File: config.mk
export PLATFORM = asap7
export DESIGN_NAME = adc_lane_formatter
export DESIGN_NICKNAME = d
export VERILOG_FILES = /design/src/rtl/adc_lane_formatter.sv
export SDC_FILE = /design/constraint.sdc
export NUM_CORES = 1
export LEC_CHECK = 0
export BUFFER_PORTS_ARGS = -buffer_cell BUFx2_ASAP7_75t_R
export CORE_MARGIN = 2.5
export CORE_UTILIZATION = 29
export CORNER = TC
export DETAILED_ROUTE_END_ITERATION = 10
export SLEW_MARGIN = 20
export SYNTH_ARGS = -nofsm -noshare
export SYNTH_HDL_FRONTEND = slang
export SYNTH_SLANG_ARGS = --single-unit
File: constraint.sdc
# times in ps, capacitances in fF
create_clock -name clk -period 210 [get_ports clk]
set_input_delay 10.5 -clock clk [delete_from_list [all_inputs] [get_ports clk]]
set_output_delay 10.5 -clock clk [all_outputs]
set_load 2 [all_outputs]
File: src/rtl/adc_lane_formatter.sv
// adc_lane_formatter: offset-binary to two's complement lane conversion, channel reorder,
// synchronised mode control with post-change beat drop, and ramp test pattern.
module adc_lane_formatter #(
    parameter int LANES = 8,
    parameter int SAMPLE_W = 8,
    parameter int MAX_CH = 4,
    parameter logic [LANES-1:0] INV_MASK = 8'b1111_1011,
    parameter int SYNC_STAGES = 3,
    parameter int DROP_BEATS = 1
) (
    input  logic                      clk,
    input  logic                      rst,
    input  logic [LANES*SAMPLE_W-1:0] in_data,
    input  logic                      in_valid,
    input  logic [1:0]                ch_mode,
    input  logic                      test_en,
    output logic [LANES*SAMPLE_W-1:0] out_data,
    output logic                      out_valid,
    output logic                      mode_chg,
    output logic [1:0]                active_ch
);
    localparam int LOG_L = $clog2(LANES);
    localparam logic [1:0] MAX_LOG = 2'($clog2(MAX_CH));
    localparam int DW = LANES * SAMPLE_W;

    logic [2*SYNC_STAGES-1:0] mode_sync;
    logic [SYNC_STAGES-1:0] test_sync;
    logic [1:0] mode_s, mode_req;
    logic test_s, apply;
    logic [SAMPLE_W-1:0] cnt;
    logic [3:0] drop_cnt;
    logic [DW-1:0] s1_data, conv, reo;
    logic s1_valid;

    assign mode_s = mode_sync[2*SYNC_STAGES-1 -: 2];
    assign test_s = test_sync[SYNC_STAGES-1];
    assign mode_req = mode_s > MAX_LOG ? MAX_LOG : mode_s;
    assign apply = mode_req != active_ch;

    // Swapped pairs arrive inverted, so they need only the low bits flipped.
    always_comb begin
        conv = '0;
        for (int i = 0; i < LANES; i++)
            conv[i*SAMPLE_W +: SAMPLE_W] = test_s ? cnt + SAMPLE_W'(i)
                : in_data[i*SAMPLE_W +: SAMPLE_W] ^ (INV_MASK[i] ? {1'b0, {(SAMPLE_W-1){1'b1}}}
                                                                : {1'b1, {(SAMPLE_W-1){1'b0}}});
    end

    // Output lane k = s*N + c takes input lane c*G + s.
    always_comb begin
        int a, src;
        reo = '0;
        a = int'(active_ch);
        for (int k = 0; k < LANES; k++) begin
            src = ((k & ((1 << a) - 1)) << (LOG_L - a)) | (k >> a);
            reo[k*SAMPLE_W +: SAMPLE_W] = s1_data[src*SAMPLE_W +: SAMPLE_W];
        end
    end

    always_ff @(posedge clk) begin
        if (rst) begin
            mode_sync <= '0;
            test_sync <= '0;
            active_ch <= '0;
            mode_chg  <= 1'b0;
            drop_cnt  <= '0;
            cnt       <= '0;
            s1_valid  <= 1'b0;
            s1_data   <= '0;
            out_valid <= 1'b0;
            out_data  <= '0;
        end else begin
            mode_sync <= {mode_sync[2*SYNC_STAGES-3:0], ch_mode};
            test_sync <= {test_sync[SYNC_STAGES-2:0], test_en};
            active_ch <= mode_req;
            mode_chg  <= apply;
            drop_cnt  <= apply ? 4'(DROP_BEATS) : drop_cnt - 4'(s1_valid && drop_cnt != 4'd0);
            cnt       <= !test_s ? '0 : in_valid ? cnt + SAMPLE_W'(LANES) : cnt;
            s1_valid  <= in_valid;
            if (in_valid) s1_data <= conv;
            out_valid <= s1_valid && drop_cnt == 4'd0;
            if (s1_valid) out_data <= reo;
        end
    end
endmodule
==> metrics.md, run 1 <==
| Metric | Value |
|---|---|
| Worst r2r src | active_ch[0] |
| DRC errors left | 0 |
| Setup crit end | drop_cnt[0] |
| Worst-Skew Late Latency | 87 ps |
| Int Pwr | 1.70 mW |
| Worst-Margin Slew | 95.8 ps |
| First-pass GRT wire length | 4590 um |
| Power per cell area | approximately 15000 nW/um^2 |
| Worst r2r path cells | 6 |
| Half-perimeter wire length after placement | 2180 um |
| Critical Path AT | 323 ps |
| Worst R2R End | drop_cnt[0] |
| RSZ-0062 raised after global routing | true |
| Final net count | 1294 |
| Row count | 70 |
| Status | finished, violations left |
| Port bufs | 137 |
| VDD IR max | 5.37 mV |
| Final max-slew violation count | 0 |
| CP Data Required Time | ~280 ps |
| CTS buffer count | 17 |
| Reg clk slew, reported paths | 18 ps |
| Layout Skew | approximately 7.5 ps |
| Gate power share | 17.4% |
| Reg power frac | 41.2% |
| Seq cells post-synth | 151 |
| 1st-pass router iterations | 4 |
| CTS root buf | BUFx4 |
| Seq/Total Area, Yosys | 41.2% |
| Initial Utilization | 29.6% |
| Pre-CTS setup slack | -32.4 ps |
| Synth Warn # | 1 |
| GP Congestion | ~0.52 |
| Iteration-0 DRC Markers | 190 |
| Top-Level Pins | roughly 140 |
| Syn Area/Cell | 0.127 um^2 |
| Switching Share | 26.4% |
| DRT antenna net count | 0 |
| Crit path max fanout | 20 |
| Die Area | 586 um^2 |
| Failing checks | negative setup slack |
| Commonest non-fill, non-tap cell in the layout | BUFx2 |
| Leakage | ~140 nW |
| Async set-or-reset flop fraction in the synthesized netlist | 0% |
| Critical Path Source Type | register |
| Type of the worst setup path | reg -> reg |
| Count of final hold-check violations | 0 |
| Ant. Diodes | 0 |
| Clock power frac | between 40 and 50% |
| Die W | 24.2 um |
| Reg2Reg Setup Slack | -42 ps |
| Total GRT Usage | 6.24% |
| Worst hold path type | in -> reg |
| Vias/cell | 6.50 |
| Final worst-path cycle share | 120% |
| Total wire length | 3070 um |
| Largest net degree at the start of global routing | 60 |
| Cell area after layout | 149 um^2 |
| Yosys cell types | 31 |
| Max Freq | between 3 and 4 GHz |
| Setup ws final | -41.9 ps |
| Ys flop type | DFFHQNx1 |
| CTS tree | done |
| Syn-to-layout area delta | 39.4% |
| Final min period | 252 ps |
| Syn Nets | 914 |
| Vias | 8946 |
| Post-DP Area | 122 um^2 |
| Share of cells above drive strength 1 | 53.8% |
| Fin util | 41.3% |
| Slew HR | a little over two thirds |
| Critical path startpoint | active_ch[0] |
| GRT overflow | 0 |
| Core Box Area | 361 um^2 |
| Die Ht | 24.2 um |
| Number of global-route vias before repair | 8247 |
| Crit end category | register |
| Max Cap Violations | 0 |
| Mapped Cells | 844 |
| CTS max path bufs | 2 |
| Sink Count | 151 |
| Number of H-tree branching levels | 4 |
| Synth Cell Area | 107 um^2 |
| Switching power | just over 0.6 mW |
| Pwr Total | 2.31 mW |
| Avg WL per Cell | 2.23 um |
| # setup viols final | 55 |
| Commonest cells after routing, fill and taps aside | BUFx2 (353), DFFHQNx1 (148), OA211x2 (129), INVx1 (120), NAND2x1 (116) |
-- worst max-delay path, stage by stage, from the launching register on --
cell      delay (ps)
DFFHQNx3          75
BUFx3             28
BUFx12f           22
XNOR2x2           30
AO22x2            29
OA211x2           37
NOR2x1            11
-- power by group through the flow --
stage / logic [mW] / clock network (mW) / registers, mW
global placement: 0.318 / 0 / 0.979
CTS: 0.397 / 0.966 / 0.951
detailed placement: 0.320 / 0 / 0.979
floorplan: 0.230 / 0 / 0.974
global route: 0.424 / 0.994 / 0.953
finish: 0.401 / 0.958 / 0.951
-- per-stage QoR --
stage	TNS, ps	hold WS [ps]	instances
2_1_floorplan	-150	16.5	844
6_report	-1400	4.62	1377
3_5_place_dp	-1021	33.6	1105
5_1_grt	-1689	1.11	1377
3_3_place_gp	-1003	33.3	1105
4_1_cts	-1292	2.45	1375
-- cell type report --
| cell class | count | area (um^2) |
|---|---|---|
| Fill cell | 1742 | 212 |
| Multi-Input combinational cell | 496 | 52.4 |
| Tap cell | 140 | 4.08 |
| Sequential cell | 151 | 44.1 |
| Clock buffer | 23 | 5.31 |
| Clock inverter | 9 | 1.68 |
| Timing Repair Buffer | 432 | 35.9 |
| Inverter | 126 | 5.67 |
-- worst min-delay path by stage --
stage                              end        start  cells past startpoint  slack [ps]
final                      s1_data[23]  in_data[23]                      6           5
after global routing       s1_data[23]  in_data[23]                      6           1
after CTS                  s1_data[23]  in_data[23]                      6           2
after detailed placement  mode_sync[1]   ch_mode[1]                      2          34
after global placement    mode_sync[1]   ch_mode[1]                      2          33
after floorplan           mode_sync[0]   ch_mode[0]                      1          17
-- registers in the layout, summed over array words and instances, names as in the netlist --
register and count:
out_data 64, drop_cnt 4, test_sync 3, mode_chg 1, out_valid 1, s1_valid 1, active_ch 2, s1_data 64
cnt 5, mode_sync 6
-- cell usage after synthesis (all sizes together), types with 10 or more instances --
cell type	count	area, um^2
AND2	47	4.17
AND3	12	1.05
AO21	46	4.02
AO221	18	2.62
AOI21	44	5.13
BUF	72	5.83
DFFHQN	151	44.0
INV	126	5.51
NAND2	119	10.4
NOR2	13	1.14
OA211	129	15.0
OAI22	10	1.46
OR3	21	1.84
-- layer usage --
layer | vias to the layer above | wire [um] | global-route usage (%)
M1 | 3618 | - | -
M2 | 4792 | 1270 | 14.0
M3 | 443 | 1380 | 11.7
M4 | 93 | 296 | 2.98
M5 | 0 | 122 | 1.87
M6 | 0 | 0 | 0
M7 | - | 0 | 0
-- logic make-up after synthesis --
kind of cell    after synthesis  share of synthesized area, %
xor+xnor                      5                         0.763
compound gates              274                          29.7
simple gates                216                          17.8
flops                       151                          41.2
buf+inv                     198                          10.6
-- timing repair --
item | 4_1_cts | 5_1_grt
gates cloned | 7 | 1
hold endpoints to repair | 94 | 0
gates resized for setup | 43 | 23
setup buffers | 14 | 1
pin swaps | 12 | 10
setup endpoints to repair | 57 | 94
hold buffers | 217 | 0
(Power assumes the default switching activity.)
==> run 2, diff against run 1 <==
--- a/config.mk
+++ b/config.mk
@@ -5,6 +5,7 @@
 export SDC_FILE = /design/constraint.sdc
 export NUM_CORES = 1
 export LEC_CHECK = 0
+export ABC_AREA = 1
 export BUFFER_PORTS_ARGS = -buffer_cell BUFx2_ASAP7_75t_R
 export CORE_MARGIN = 2.5
 export CORE_UTILIZATION = 29
==> metrics.md, run 2 <==
| Metric | Value |
|---|---|
| Status | finished, violations left |
| Failing checks | negative setup slack |
| Critical Path AT | 311 ps (-12 ps) |
| Commonest non-fill, non-tap cell in the layout | BUFx2 |
| Mapped Cells | 824 (-2.4%) |
| Slew HR | 68.0% (-2.0 points) |
| Final net count | 1297 (+0.23%) |
| Layout Skew | 6.04 ps (-1.47 ps) |
| Top area cells in the synthesized netlist | DFFHQNx1 (43%), AO22x1 (8.6%), INVx1 (8.2%) |
| Most frequent cell after synthesis | INVx1 |
| Count of final hold-check violations | 0 (unchanged) |
| Ys flop type | DFFHQNx1 |
| Synth Warn # | 1 (unchanged) |
| DRT antenna net count | 0 (unchanged) |
| Half-perimeter wire length after placement | 2150 um (-0.98%) |
| Worst r2r src | active_ch[0] |
| Total GRT Usage | 6.25% (+0.016 points) |
| Synth Cell Area | 103 um^2 (-3.5%) |
| Setup_tns | -701 ps (+699 ps) |
| Share of cells above drive strength 1 | 44.8% (-9.0 points) |
| Type of the worst setup path | reg -> reg |
| Largest area contributor in the netlist | DFFHQNx1 |
| Port bufs | 137 (unchanged) |
| Crit end category | register |
| Non-filler cells, final | 1377 (unchanged) |
| CTS tree | done |
| DRC errors left | 0 (unchanged) |
| Multi-input gate area | 47.5 um^2 (-9.3%) |
| Filler cells | 1834 (+5.3%) |
| Post-DP Area | 120 um^2 (-1.5%) |
| Final min period | 234 ps (-18.1 ps) |
| Top-Level Pins | 138 (unchanged) |
| Async set-or-reset flop fraction in the synthesized netlist | 0% (unchanged) |
| Largest net degree at the start of global routing | 42 (-30%) |
| Top Registers | out_data: 64 flops, s1_data: 64 flops, mode_sync: 6 flops |
| Synth cell count leaders | INVx1 (193), DFFHQNx1 (151), AO22x1 (68) |
| Syn-to-layout area delta | 41.9% |
| Worst R2R End | out_data[29] |
| Worst hold path type | in -> reg |
| Commonest cells after routing, fill and taps aside | BUFx2 (368), INVx1 (190), DFFHQNx1 (151), OAI21x1 (67), AO22x1 (66) |
| Vias | 8627 (-3.6%) |
| Yosys top cell area share | 42.6% (+1.5 points) |
| First-pass GRT wire length | 4430 um (-3.5%) |
| Seq/Total Area, Yosys | 42.6% (+1.5 points) |
| Core Box Area | 350 um^2 (-3.1%) |
| Sink Count | 151 (unchanged) |
| Max Cap Violations | 0 (unchanged) |
| Yosys cell types | 24 (-23%) |
| CTS buffer count | 17 (unchanged) |
| 1st-pass router iterations | 3 (-1) |
| Worst Hold End | s1_data[50] |
| Leakage | 138 nW (-4.7%) |
| Reg clk slew, reported paths | 16 ps (-2 ps) |
| Setup ws final | -23.8 ps (+18.1 ps) |
| Pre-CTS setup slack | -5.74 ps (+26.7 ps) |
| Seq cells post-synth | 151 (unchanged) |
| Row count | 69 (-1.4%) |
| Number of global-route vias before repair | 8155 (-1.1%) |
| Hold path depth | 6 (unchanged) |
| Final worst-path cycle share | 111% (-8.6 points) |
| GP Congestion | 0.534 (+2.6%) |
| CTS max path bufs | 2 (unchanged) |
| Worst r2r path cells | 8 (+2) |
| Hold Crit Start | in_data[50] |
| Iteration-0 DRC Markers | 105 (-45%) |
| Crit path max fanout | 14 (-30%) |
| Total wire length | 2930 um (-4.7%) |
| Cell area after layout | 147 um^2 (-1.8%) |
| Final max-slew violation count | 0 (unchanged) |
| Initial Utilization | 29.5% (-0.12 points) |
| Vias/cell | 6.27 (-3.6%) |
| Syn Area/Cell | 0.125 um^2 (-1.1%) |
| Syn Nets | 894 (-2.2%) |
| Seq. cell area | 44.0 um^2 (-0.13%) |
| Max Freq | 4.28 GHz (+7.7%) |
| Die Area | 570 um^2 (-2.8%) |
| Number of H-tree branching levels | 4 (unchanged) |
| Worst-Margin Slew | 102 ps (+6.50 ps) |
| Die W | 23.9 um (-1.4%) |
| Power per cell area | 15400 nW/um^2 (-0.28%) |
| RSZ-0062 raised after global routing | true |
| Inst Count DP | 1103 (-0.18%) |
| GRT overflow | 0 (unchanged) |
| VDD IR max | 5.34 mV (-0.66%) |
| CTS root buf | BUFx4 |
| Ant. Diodes | 0 (unchanged) |
| Die Ht | 23.9 um (-1.4%) |
| Critical Path Source Type | register |
| Worst-Skew Late Latency | 87 ps (about the same) |
| Reg2Reg Setup Slack | -24 ps (+18 ps) |
| Avg WL per Cell | 2.13 um (-4.7%) |
| CP Data Required Time | 287 ps (+6 ps) |
| # setup viols final | 52 (-5.5%) |
## run 2: cell types whose count changed in the layout (fill, tap and decap cells not counted), moves of 21 or more
cell,previous run,this run
OA211x2,129,0
NAND2x1,116,16
INVx1,120,190
AO22x1,2,66
OAI21x1,3,67
OA21x2,6,34
AOI21x1,44,21
AND2x2,39,17
NOR2x1,12,33
## run 2: through the flow
stage	total power, mW	hold WS, ps	utilization [%]
2_1_floorplan	1.12	12.5	-
3_3_place_gp	1.20	28.8	34.2
3_5_place_dp	1.20	29.2	34.2
4_1_cts	2.26	-9.65	41.1
5_1_grt	2.32	2.46	41.8
6_report	2.26	6.10	41.8
## run 2: worst max-delay path by stage
stage | from | endpoint | slack (ps)
3_5_place_dp | active_ch[0] | out_data[29] | -6
5_1_grt | active_ch[0] | out_data[29] | -29
4_1_cts | active_ch[0] | out_data[29] | -19
3_3_place_gp | active_ch[0] | out_data[31] | -4
2_1_floorplan | active_ch[0] | out_data[39] | -15
6_report | active_ch[0] | out_data[29] | -24
## run 2: repair_timing
action,CTS,global route
pin swaps,1,10
hold buffers,228,4
setup buffers,3,7
gates cloned,0,1
resized for setup,20,33
setup endpoints to repair,38,62
hold endpoints to repair,86,4
## run 2: logic make-up (layout without fill, tap and decap cells)
group | after synthesis | after routing | synth area share [%]
AO/OA/AOI/OAI | 267 | 267 | 31.1
buffers and inverters | 249 | 664 | 12.5
AND/OR/NAND/NOR | 155 | 155 | 13.5
flip-flops | 151 | 151 | 42.6
XOR/XNOR | 2 | 2 | 0.311
## run 2: area by class of cell
type | instances | share of cell area (%)
clock buffers | 27 | 4.34
clock inverters | 4 | 0.368
inverters | 196 | 5.97
multi-input cells | 424 | 32.5
flip-flops and latches | 151 | 30.1
well taps | 138 | 2.75
repair buffers | 436 | 24.0
repair inverters | 1 | 0.0995
## run 2: where the power goes
part           internal, mW  switching (mW)
registers             0.899          0.0324
clock network         0.651           0.352
logic                 0.176           0.152
total                  1.73           0.537
## run 2: routing by layer
layer  vias to the layer above  GRT usage, %  wire (um)
M2                        4661          13.3       1140
M3                         386          12.4       1400
M7                           -             0          0
M6                           0             0          0
M5                           0          2.03        120
M1                        3483             -          -
M4                          97          2.65        266
## run 2: worst max-delay path: stages, from the launching register on
cell and delay, ps:
DFFHQNx1 58, BUFx3 24, BUFx6f 17, NAND2x2 12
NAND2x2 29, BUFx12f 29, NOR2x1 17, OAI21x1 18
OAI21x1 12
==> run 3, diff against run 2 <==
==> constraint.sdc (replaced) <==
# times in ps, capacitances in fF
create_clock -name clk -period 190 [get_ports clk]
set_input_delay 9.5 -clock clk [delete_from_list [all_inputs] [get_ports clk]]
set_output_delay 9.5 -clock clk [all_outputs]
set_load 2 [all_outputs]
==> metrics.md, run 3 (synthesized netlist as in run 2, its figures left out) <==
| Metric | Value |
|---|---|
| Worst R2R End | out_data[52] |
| VDD IR max | 6.47 mV (+21%) |
| Gate power share | 16.3% (+1.8 points) |
| Cell area after layout | 155 um^2 (+5.5%) |
| Top sig layer | M5 |
| Type of the worst setup path | reg -> reg |
| Critical Path Max Stage Delay | 58 ps (about the same) |
| Layout Skew | 7.04 ps (+1.00 ps) |
| Reg power frac | 42.3% (+1.2 points) |
| Critical Path AT | 301 ps (-10 ps) |
| Worst-Skew Late Latency | 87 ps (about the same) |
| GRT overflow | 0 (unchanged) |
| First-pass GRT wire length | 4460 um (+0.84%) |
| Total GRT Usage | 6.29% (+0.036 points) |
| # setup viols final | 56 (+7.7%) |
| DRC errors left | 0 (unchanged) |
| DRT antenna net count | 0 (unchanged) |
| Leakage | 156 nW (+13%) |
| Die Ht | 23.9 um (unchanged) |
| Worst r2r path cells | 8 (unchanged) |
| Failing checks | negative setup slack |
| Slew HR | 73.1% (+5.0 points) |
| CTS tree | done |
| Number of global-route vias before repair | 8271 (+1.4%) |
| Iteration-0 DRC Markers | 174 (+66%) |
| Reg2Reg Setup Slack | -40 ps (-17 ps) |
| Commonest cells after routing, fill and taps aside | BUFx2 (304), INVx1 (187), DFFHQNx1 (151), BUFx3 (151), OAI21x1 (67) |
| M3 wire len | 1380 um (-1.6%) |
| RSZ-0062 raised after global routing | true |
| CP cell instances | BUFx3 -> BUFx6f -> NAND2x2 -> NAND2x2 -> INVx2 -> BUFx6f -> NAND2x2 -> AOI21x1 |
| Row count | 69 (unchanged) |
| CTS max path bufs | 2 (unchanged) |
| 1st-pass router iterations | 3 (unchanged) |
| Final net count | 1368 (+5.5%) |
| Max Cap Violations | 0 (unchanged) |
| Worst-Margin Slew | 86.2 ps (-16.2 ps) |
| Ant. Diodes | 0 (unchanged) |
| Largest net degree at the start of global routing | 66 (+57%) |
| Routed wl M4 | 292 um (+9.8%) |
| Worst path most repeated cell | NAND2x2 |
| Int Pwr | 1.81 mW (+4.9%) |
| Vias/cell | 6.06 (-3.2%) |
| Initial Utilization | 29.5% (unchanged) |
| Filler cells | 1789 (-2.5%) |
| CP Data Required Time | 260 ps (-27 ps) |
| CTS root buf | BUFx4 |
| Sink Count | 151 (unchanged) |
| Wire length on M2 | 1180 um (+3.5%) |
| Status | finished, violations left |
| Commonest non-fill, non-tap cell in the layout | BUFx2 |
| Fin util | 44.1% (+2.3 points) |
| Reg clk slew, reported paths | 17 ps (about the same) |
| Final max-slew violation count | 0 (unchanged) |
| Critical path's slowest cell | DFFHQNx1 |
| Max Freq | 4.34 GHz (+1.5%) |
| Port bufs | 137 (unchanged) |
| Switching power | 0.619 mW (+15%) |
| Setup ws final | -40.4 ps (-16.6 ps) |
| Syn-to-layout area delta | 49.7% |
| Final worst-path cycle share | 121% (+9.9 points) |
| Post-DP Area | 123 um^2 (+2.7%) |
| Top-Level Pins | 138 (unchanged) |
| Power per cell area | 15700 nW/um^2 (+1.8%) |
| Switching Share | 25.5% (+1.8 points) |
| Die W | 23.9 um (unchanged) |
| Core Box Area | 350 um^2 (unchanged) |
| Vias | 8784 (+1.8%) |
| Crit end category | register |
| Final min period | 230 ps (-3.38 ps) |
| Worst hold path type | in -> reg |
| CTS buffer count | 17 (unchanged) |
| Avg WL per Cell | 2.05 um (-3.6%) |
| Setup crit end | out_data[52] |
| Critical Path Source Type | register |
| Worst Hold Slack | 3.99 ps (-2.11 ps) |
| Number of H-tree branching levels | 4 (unchanged) |
| Die Area | 570 um^2 (unchanged) |
| Total wire length | 2970 um (+1.5%) |
| Critical path startpoint | active_ch[0] |
| Half-perimeter wire length after placement | 2140 um (-0.82%) |
| Worst r2r src | active_ch[0] |
| Share of cells above drive strength 1 | 49.0% (+4.2 points) |
| Clock power frac | 41.4% (-2.9 points) |
| Crit path max fanout | 8 (-6) |
| Count of final hold-check violations | 0 (unchanged) |
| GP Congestion | 0.543 (+1.8%) |
| Top Registers | out_data: 64 flops, s1_data: 64 flops, mode_sync: 6 flops |
[run 3: cell types whose count changed in the layout (fill, tap and decap cells not counted), sizes merged]
cell	delta
BUF	+69
INV	+3
[run 3: how the worst min path moves through the flow]
stage | start | end | slack [ps] | cells past startpoint
2_1_floorplan | in_data[34] | s1_data[34] | 12 | 1
3_3_place_gp | in_data[56] | s1_data[56] | 28 | 2
3_5_place_dp | in_data[8] | s1_data[8] | 28 | 2
4_1_cts | in_data[38] | s1_data[38] | 0.03 | 6
5_1_grt | in_valid | cnt[4] | 0.3 | 5
6_report | in_valid | cnt[4] | 4 | 5
[run 3: power groups by stage]
| stage | Combinational [mW] | Clock (mW) | Sequential [mW] |
|---|---|---|---|
| 3_3_place_gp | 0.277 | 0 | 1.06 |
| 3_5_place_dp | 0.278 | 0 | 1.06 |
| 5_1_grt | 0.418 | 1.04 | 1.03 |
| 6_report | 0.396 | 1.00 | 1.03 |
| 2_1_floorplan | 0.190 | 0 | 1.05 |
| 4_1_cts | 0.373 | 1.02 | 1.03 |
[run 3: metrics by stage]
| stage | setup WS (ps) | TNS [ps] | power, mW | std cells |
|---|---|---|---|---|
| after global placement | -32.6 | -1268 | 1.34 | 1128 |
| after floorplan | -34.9 | -1507 | 1.24 | 824 |
| after global routing | -49.1 | -2637 | 2.49 | 1449 |
| after detailed placement | -36.0 | -1450 | 1.34 | 1128 |
| after CTS | -35.9 | -1769 | 2.42 | 1419 |
| final | -40.4 | -1920 | 2.43 | 1449 |
[run 3: routing by layer]
layer	GRT usage, %	vias up
M5	1.84	0
M1	-	3626
M4	2.97	84
M2	13.9	4701
M3	12.0	373
M6	0	0
M7	0	-
[run 3: critical path: cells and delay by family (launching register included)]
family / cells / cell delay [ps]
flops: 1 / 58
simple gates: 3 / 52
compound gates: 1 / 11
buf+inv: 4 / 89
[run 3: layout make-up]
class / instances / area, um^2 / share of cell area, %
clock inverter: 8 / 1.04 / 0.670
multi-input combinational: 424 / 48.2 / 31.2
tap: 138 / 4.02 / 2.60
sequential: 151 / 44.0 / 28.5
clock buffer: 24 / 5.19 / 3.36
timing repair buffer: 508 / 43.4 / 28.1
inverter: 196 / 8.70 / 5.63
[run 3: repair_timing]
action | CTS | global route
pin swaps | 20 | 14
setup buffers | 29 | 25
gates resized for setup | 57 | 67
hold buffers | 229 | 2
cloned | 1 | 3
setup endpoints to repair | 133 | 165
endpoints found under the hold margin | 85 | 2
